### src/rtl/cpu_pkg.sv
// Shared op-code definitions for the operand stack and the CPU decoder.
package cpu_pkg;

  typedef enum logic [2:0] {
    OpNop  = 3'b000,
    OpPush = 3'b001,
    OpPop  = 3'b010,
    OpRepl = 3'b011,
    OpBin  = 3'b100,
    OpDup  = 3'b101,
    OpSwap = 3'b110,
    OpOver = 3'b111
  } op_e;

  localparam logic [2:0] OP_NOP  = 3'b000;
  localparam logic [2:0] OP_PUSH = 3'b001;
  localparam logic [2:0] OP_POP  = 3'b010;
  localparam logic [2:0] OP_REPL = 3'b011;
  localparam logic [2:0] OP_BIN  = 3'b100;
  localparam logic [2:0] OP_DUP  = 3'b101;
  localparam logic [2:0] OP_SWAP = 3'b110;
  localparam logic [2:0] OP_OVER = 3'b111;

endpackage

### src/rtl/stack_mem.sv
// Storage for stack entries below the top two; one write port, one async read port.
module stack_mem #(
  parameter int unsigned WIDTH    = 16,
  parameter int unsigned MemDepth = 14,
  parameter int unsigned AddrW    = 4
) (
  input  logic             i_clock,
  input  logic             i_we,
  input  logic [AddrW-1:0] i_waddr,
  input  logic [WIDTH-1:0] i_wdata,
  input  logic [AddrW-1:0] i_raddr,
  output logic [WIDTH-1:0] o_rdata
);

  logic [WIDTH-1:0] mem_q [MemDepth];

  always_ff @(posedge i_clock) begin
    if (i_we) begin
      mem_q[i_waddr] <= i_wdata;
    end
  end

  // Addresses past the array only occur when the caller ignores the data.
  always_comb begin
    o_rdata = '0;
    if (int'(i_raddr) < int'(MemDepth)) begin
      o_rdata = mem_q[i_raddr];
    end
  end

endmodule

### src/rtl/param_stack.sv
// Operand stack: top/next in registers, deeper entries in stack_mem.
module param_stack
  import cpu_pkg::*;
#(
  parameter int unsigned WIDTH = 16,
  parameter int unsigned DEPTH = 16
) (
  input  logic                       i_clock,
  input  logic                       i_reset_n,
  input  logic [2:0]                 i_op,
  input  logic [WIDTH-1:0]           i_data,
  input  logic                       i_clr_err,
  output logic [WIDTH-1:0]           o_top,
  output logic [WIDTH-1:0]           o_next,
  output logic [$clog2(DEPTH+1)-1:0] o_count,
  output logic                       o_empty,
  output logic                       o_full,
  output logic                       o_error
);

  localparam int unsigned CntW     = $clog2(DEPTH + 1);
  localparam int unsigned MemDepth = (DEPTH > 2) ? DEPTH - 2 : 1;
  localparam int unsigned AddrW    = (MemDepth > 1) ? $clog2(MemDepth) : 1;

  logic [WIDTH-1:0] top_q, top_d, next_q, next_d;
  logic [CntW-1:0]  count_q, count_d;
  logic             err_q, err_d;

  logic             legal;
  logic             mem_we;
  logic [CntW-1:0]  wr_ptr, rd_ptr;
  logic [WIDTH-1:0] rd_data, third;
  op_e              op;

  assign wr_ptr = count_q - CntW'(2);
  assign rd_ptr = count_q - CntW'(3);
  assign third  = (count_q >= CntW'(3)) ? rd_data : '0;

  always_comb begin
    op      = op_e'(i_op);
    legal   = 1'b1;
    top_d   = top_q;
    next_d  = next_q;
    count_d = count_q;
    mem_we  = 1'b0;
    unique case (op)
      OpNop:  legal = 1'b1;
      OpPush: legal = (count_q < CntW'(DEPTH));
      OpPop:  legal = (count_q >= CntW'(1));
      OpRepl: legal = (count_q >= CntW'(1));
      OpBin:  legal = (count_q >= CntW'(2));
      OpDup:  legal = (count_q >= CntW'(1)) && (count_q < CntW'(DEPTH));
      OpSwap: legal = (count_q >= CntW'(2));
      OpOver: legal = (count_q >= CntW'(2)) && (count_q < CntW'(DEPTH));
    endcase
    if (legal) begin
      unique case (op)
        OpNop: ;
        OpPush: begin
          top_d   = i_data;
          next_d  = top_q;
          count_d = count_q + CntW'(1);
          mem_we  = (count_q >= CntW'(2));
        end
        OpPop: begin
          top_d   = next_q;
          next_d  = third;
          count_d = count_q - CntW'(1);
        end
        OpRepl: top_d = i_data;
        OpBin: begin
          top_d   = i_data;
          next_d  = third;
          count_d = count_q - CntW'(1);
        end
        OpDup: begin
          next_d  = top_q;
          count_d = count_q + CntW'(1);
          mem_we  = (count_q >= CntW'(2));
        end
        OpSwap: begin
          top_d  = next_q;
          next_d = top_q;
        end
        OpOver: begin
          top_d   = next_q;
          next_d  = top_q;
          count_d = count_q + CntW'(1);
          mem_we  = (count_q >= CntW'(2));
        end
      endcase
    end
    // A violation on the same edge as a clear wins.
    err_d = (err_q & ~i_clr_err) | ~legal;
  end

  always_ff @(posedge i_clock) begin
    if (!i_reset_n) begin
      top_q   <= '0;
      next_q  <= '0;
      count_q <= '0;
      err_q   <= 1'b0;
    end else begin
      top_q   <= top_d;
      next_q  <= next_d;
      count_q <= count_d;
      err_q   <= err_d;
    end
  end

  stack_mem #(
    .WIDTH   (WIDTH),
    .MemDepth(MemDepth),
    .AddrW   (AddrW)
  ) u_stack_mem (
    .i_clock(i_clock),
    .i_we   (mem_we & i_reset_n),
    .i_waddr(wr_ptr[AddrW-1:0]),
    .i_wdata(next_q),
    .i_raddr(rd_ptr[AddrW-1:0]),
    .o_rdata(rd_data)
  );

  assign o_top   = top_q;
  assign o_next  = next_q;
  assign o_count = count_q;
  assign o_empty = (count_q == '0);
  assign o_full  = (count_q == CntW'(DEPTH));
  assign o_error = err_q;

endmodule

### config.mk
export PLATFORM = asap7
export DESIGN_NAME = param_stack
export DESIGN_NICKNAME = d
export VERILOG_FILES = /design/src/rtl/cpu_pkg.sv /design/src/rtl/stack_mem.sv /design/src/rtl/param_stack.sv
export SDC_FILE = /design/constraint.sdc
export NUM_CORES = 1
export LEC_CHECK = 0
export BUFFER_PORTS_ARGS = -buffer_cell BUFx2_ASAP7_75t_R
export CORE_AREA = 2 2 22.9 28.2
export CORNER = BC
export DETAILED_ROUTE_END_ITERATION = 16
export DIE_AREA = 0 0 24.9 30.2
export SYNTH_ARGS = -nofsm -noshare
export SYNTH_HDL_FRONTEND = slang
export SYNTH_SLANG_ARGS = --single-unit
export TNS_END_PERCENT = 1
### constraint.sdc
# times in ps, capacitances in fF
create_clock -name i_clock -period 340 [get_ports i_clock]
set_input_delay 68 -clock i_clock [delete_from_list [all_inputs] [get_ports i_clock]]
set_output_delay 68 -clock i_clock [all_outputs]
set_load 1 [all_outputs]
==> Word-level counts from Yosys, hierarchy flattened <==
Memories as Yosys holds them, arrays and structs flattened.
Cells that the tools add are included.
{ "word_totals": {"reg_bits": 38, "memories": 1, "ramBits": 224, "output_inout_bits": 40} }
{ "classes": {"addsub": 4, "n_mux": 10, "n_reduce_logical": 17, "bitwise": 5, "order_cmp": 5, "eq_ne": 8} }
{ "mem_list": {"columns": ["memory", "depth", "word_bits", "rd", "rd_clocked_by_memory_dff", "wr", "line_no", "text"], "rows": [
  ["u_stack_mem.mem_q", 14, 16, 1, 0, 1, "stack_mem.sv:15", "logic [WIDTH-1:0] mem_q [MemDepth];"]
]} }
{ "ops": {"columns": ["cell", "count"], "rows": [
  ["case mux 16 bit (2 select lines)", 2],
  ["two-way mux 16 bit", 2],
  ["== test 3 bit, second input constant", 4],
  ["greater-or-equal comparator 5 x 2 -> 1 bit, second input constant", 2],
  ["case mux 5 bit (2 select lines)", 1],
  ["OR reduction 3 bit", 3],
  ["subtractor 4 x 2 -> 4 bit, second input constant", 2],
  ["== test 3 x 2 -> 1 bit, second input constant", 2],
  ["case mux 1 bit (6 select lines)", 1],
  ["AND reduction 2 bit", 3],
  ["nonzero test 2 bit", 3],
  ["OR reduction 2 bit", 3],
  ["adder 5 x 1 -> 5 bit, second input constant", 1],
  ["== test 5 bit, second input constant", 1],
  ["greater-or-equal comparator 5 x 1 -> 1 bit, second input constant", 1],
  ["zero test 5 bit", 1],
  ["less-than comparator 5 bit, second input constant", 1],
  ["subtractor 5 x 1 -> 5 bit, second input constant", 1],
  ["less-than comparator 4 bit, second input constant", 1],
  ["two-way mux 1 bit", 4],
  ["OR reduction 4 bit", 1],
  ["== test 3 x 1 -> 1 bit, second input constant", 1],
  ["zero test 3 bit", 1],
  ["bitwise AND 1 bit", 2],
  ["3 further kinds", 5]
]} }

==> Depth between registers and ports, before layout <==
{ "depth": {"word_depth": 7, "depth_mapped": 10, "ltp_nobuf": 6} }

==> By module <==
A second synthesis with hierarchy kept.
{ "unflattened": {"cells_unflattened": 1485, "area_unflattened_um2": 189.832} }
{ "modules_own_cells": {"columns": ["module", "n_inst", "area_per_inst_um2", "cells_per_inst"], "rows": [
  ["stack_mem", 1, 154.198, 1188],
  ["param_stack", 1, 35.634, 297]
]} }

==> Worst setup path before layout <==
Ideal clock, no wire load.
{ "synth_timing": {"kind": "input to register", "from": "input port i_op[0]", "to": "memory u_stack_mem.mem_q[7][11]", "n_path_buf": 3, "arrival_ps": 228.8, "path_slack_ps": 96.1, "path_stages": 9, "setup_ps": 15.1, "cell_sequence": "BUFx6f AND3x1 OA21x2 AND3x2 BUFx3 NAND2x2 BUFx3 NAND2x1 OA21x2"} }
{ "synth_via": {"elab_chain_cells": 7, "elab_cells_between_ends": 17, "classes_between": "eq/ne: 7; mux: 5; bitwise: 1; reduce/logical: 4"} }
{ "synth_rtl": {"columns": ["item", "line_no", "text"], "rows": [
  ["start: declaration", "param_stack.sv:10", "input logic [2:0] i_op,"],
  ["== test 3 x 2 -> 1 bit, or another cell as far along", "param_stack.sv:46", "unique case (op)"],
  ["OR reduction 2 bit (no source line) / OR reduction 3 bit (equally long branches)", null, null],
  ["case mux 1 bit (6 select lines) / two-way mux 1 bit (equally long branches)", null, null],
  ["two-way mux 1 bit (*)", "param_stack.sv:56", "if (legal) begin"],
  ["bitwise AND 1 bit (*)", "param_stack.sv:117", ".i_we (mem_we & i_reset_n),"],
  ["two-way mux 1 bit (*)", "stack_mem.sv:18", "if (i_we) begin"],
  ["two-way mux 1 bit (implied by the code) (*)", "stack_mem.sv:19", "mem_q[i_waddr] <= i_wdata;"],
  ["end: declaration", "stack_mem.sv:15", null]
]} }
Mark *: on every way between the ends. The rest lies on a longest branch, timed or not.

==> Worst setup path after layout <==
{ "layout_timing": {"from": "register count_q[1] (netlist: o_count[1])", "to": "output port o_empty"} }
{ "layout_via": {"elab_chain_cells": 1} }
{ "layout_rtl": {"columns": ["item", "line_no", "text"], "rows": [
  ["start: declaration", "param_stack.sv:26", "logic [CntW-1:0] count_q, count_d;"],
  ["start signal: assignment", "param_stack.sv:106", "count_q <= count_d;"],
  ["zero test 5 bit", "param_stack.sv:127", "assign o_empty = (count_q == '0);"],
  ["end: declaration", "param_stack.sv:16", "output logic o_empty,"]
]} }
Every way passes these cells.

==> results.toml <==
[outcome]
status = "completed"

[floorplan]
io_pins = 62
die_w_um = 24.9
die-area_um2 = 752
core_um2 = 540
rows = 96
die_h_um = 30.2
initial_core_util = 0.357

[finish]
fin_cells = 1699
drive_above_1_share = 0.360
finalCoreUtilization = 0.371
syn2layout_area_growth_pct = 3.87
mostFrequentLayoutCell = "NAND2x1"
final_cell_area_um2 = 200
fill_cells = 2547
most-common-layout-cells = "NAND2x1 (284), DFFHQNx1 (260), OA21x2 (248)"
antennaDiodeCount = 0
final_nets = 1520

[routing]
wl_m2_um = 1970
routed_wl_um = 4430
dr.pass1.iters = 4
dr_total_vias = 13030
initialDrtViolationCount = 259
vias_per_cell = 7.67
wl_per_cell_um = 2.61
drc = 0
ant_nets = 0
route.m4.wl_um = 399
wl_m3_um = 2000

[grt]
overflow = 0
grt_pass1_vias = 11371
grt_pass1_wl_um = 6670
grt_usage = 0.0687
grt_max_degree = 56

[clock_network]
clockBufferDepth = 3
cts-resized-gates = 0
clock_latency_ps = 67
cts_sinks = 262
cts.clk_slew.worst_paths_ps = 18
h-tree-depth = 1
tritoncts = "done"
cts-root-buf = "BUFx8"
cts_made_buffers = 16
cts_hold_buf = 0

[worst_setup_path]
path_cells = "BUFx3 > AND2x2 > AND3x1 > BUFx2"
r2r-start = "o_count[1]$_SDFFE_PN0P_"
worst_path_max_delay_cell = "DFFHQNx3"
worstSetupPathType = "reg -> out"
cp_max_fo = 33
crit_family = "flip-flops"
cp_num_buf_inv = 2
arrival_ps = 262
endpoint_kind = "output pin"
cp-startpoint = "o_count[1]$_SDFFE_PN0P_"
cp_data_required_time_ps = 272
critPathMaxStageDelay_ps = 74
startpoint_type = "flop"

[synth]
async_reset_ff_frac = 0
ys.flop_type = "DFFHQNx1"
yosys.area.top_type = "DFFHQNx1"
yosys_warnings = 1
netlist_instances = 1536
synth.cell_area_um2 = 193
syn_area_per_cell_um2 = 0.126
synth.area.top_cells = "DFFHQNx1 (40%), OA21x2 (13%), NAND2x1 (13%)"
ys_seq_elements = 262
syn_nets = 1558
netlist.area_leader.share = 0.396
ys_seq_area_frac = 0.396
synth_cell_types = 35

[sta]
finClkSkew_ps = 7.64
setup_tns_ps = 0
setup_viol = 0
relSlewSlack = 0.584
fin_crit_ps = 330
slew_violations = 0
finalCritPeriodShare = 0.969
worstMarginPinSlew_ps = 133
final-hold-violation-count = 0
timing.fmax_mhz = 3030
rsz0062_at_grt = "no"

[min_path]
hp-start = "i_clr_err"
hp-class = "in -> reg"

[power]
power_density_nw_per_um2 = 22700
leakage_nw = 147
peakVddDrop_v = 0.00823
p_total_mw = 4.55

[place]
place_area_um2 = 194
hpwl_um = 2990
gp_congestion = 0.571
dpl.cell_count = 1671
port_buffers = 61

[flow_run]
maxCapViolations = 0
## final cells by class
class	count	area, um2	area share
Inverter	135	5.95	0.0297
Timing Repair Buffer	97	8.00	0.0399
Clock inverter	4	0.569	0.00284
Tap cell	192	5.60	0.0279
Sequential cell	262	76.4	0.381
Clock buffer	23	5.74	0.0287
Multi-Input combinational cell	986	98.1	0.489
## logic make-up (layout without fill, tap and decap cells)
family	after synthesis	after routing	synth area share
AO/OA/AOI/OAI	513	513	0.284
XOR/XNOR	10	10	0.00831
buffers and inverters	288	259	0.0956
flip-flops	262	262	0.396
AND/OR/NAND/NOR	463	463	0.216
## worst reg2reg max path, stage delays in order, from the launching register on
cell	delay, ps
DFFHQNx3	76
BUFx3	43
AND2x2	44
NAND2x1	42
BUFx3	34
OA21x2	19
## cell usage after synthesis, types with 8 or more instances
cell type,number
BUFx6f,8
AND2x2,12
BUFx3,24
NAND2x1,284
OAI21x1,39
BUFx2,118
INVx1,133
AND5x1,15
AO221x2,9
AO32x1,15
AND3x1,43
AO21x1,107
DFFHQNx1,262
OR4x1,16
AO222x2,15
AO221x1,9
XNOR2x2,9
OR3x1,10
NOR2x1,31
OA21x2,248
OA211x2,68
OR2x2,41
## registers in the layout (all words and copies together), names as in the netlist
signal	count
o_next	16
o_count	5
o_error	1
o_top	16
u_stack_mem.mem_q	224
## timing repair
action	in CTS	in global routing
hold endpoints to repair	0	0
endpoints found under the setup margin	0	2
setup buffers	0	1
## power by group
| part | leakage, nW | switching [mW] | total [mW] | internal, mW |
|---|---|---|---|---|
| sequential | 38.4 | 0.244 | 1.95 | 1.71 |
| combinational | 103 | 0.801 | 1.70 | 0.899 |
| clock | 5.86 | 0.430 | 0.901 | 0.471 |
## metal layers
metal,track usage,part of all wire
M2,0.178,0.44
M3,0.130,0.45
M4,0.0161,0.090
M5,0.0101,0.015
M6,0,0
M7,0,0
## worst paths after layout
| check | slack, ps | depth (start not counted) | end |
|---|---|---|---|
| worst max-delay path | 10 | 4 | o_empty |
| worst min-delay path | 22 | 3 | o_error$_SDFF_PN0_ |
| worst max register to register | 69 | 5 | u_stack_mem.mem_q[10][4]$_DFFE_PP_ |
| worst min register to register | 44 | 2 | u_stack_mem.mem_q[11][0]$_DFFE_PP_ |
## per-stage QoR
| step | setup slack [ps] | hold WS (ps) |
|---|---|---|
| finish | 10.4 | 22.0 |
| floorplan | 96.1 | 43.0 |
| global placement | 45.5 | 43.9 |
| detailed placement | 45.5 | 43.7 |
| CTS | 4.37 | 18.2 |
| global route | 5.52 | 17.2 |
Note: power is estimated with default switching activity, not from simulation.
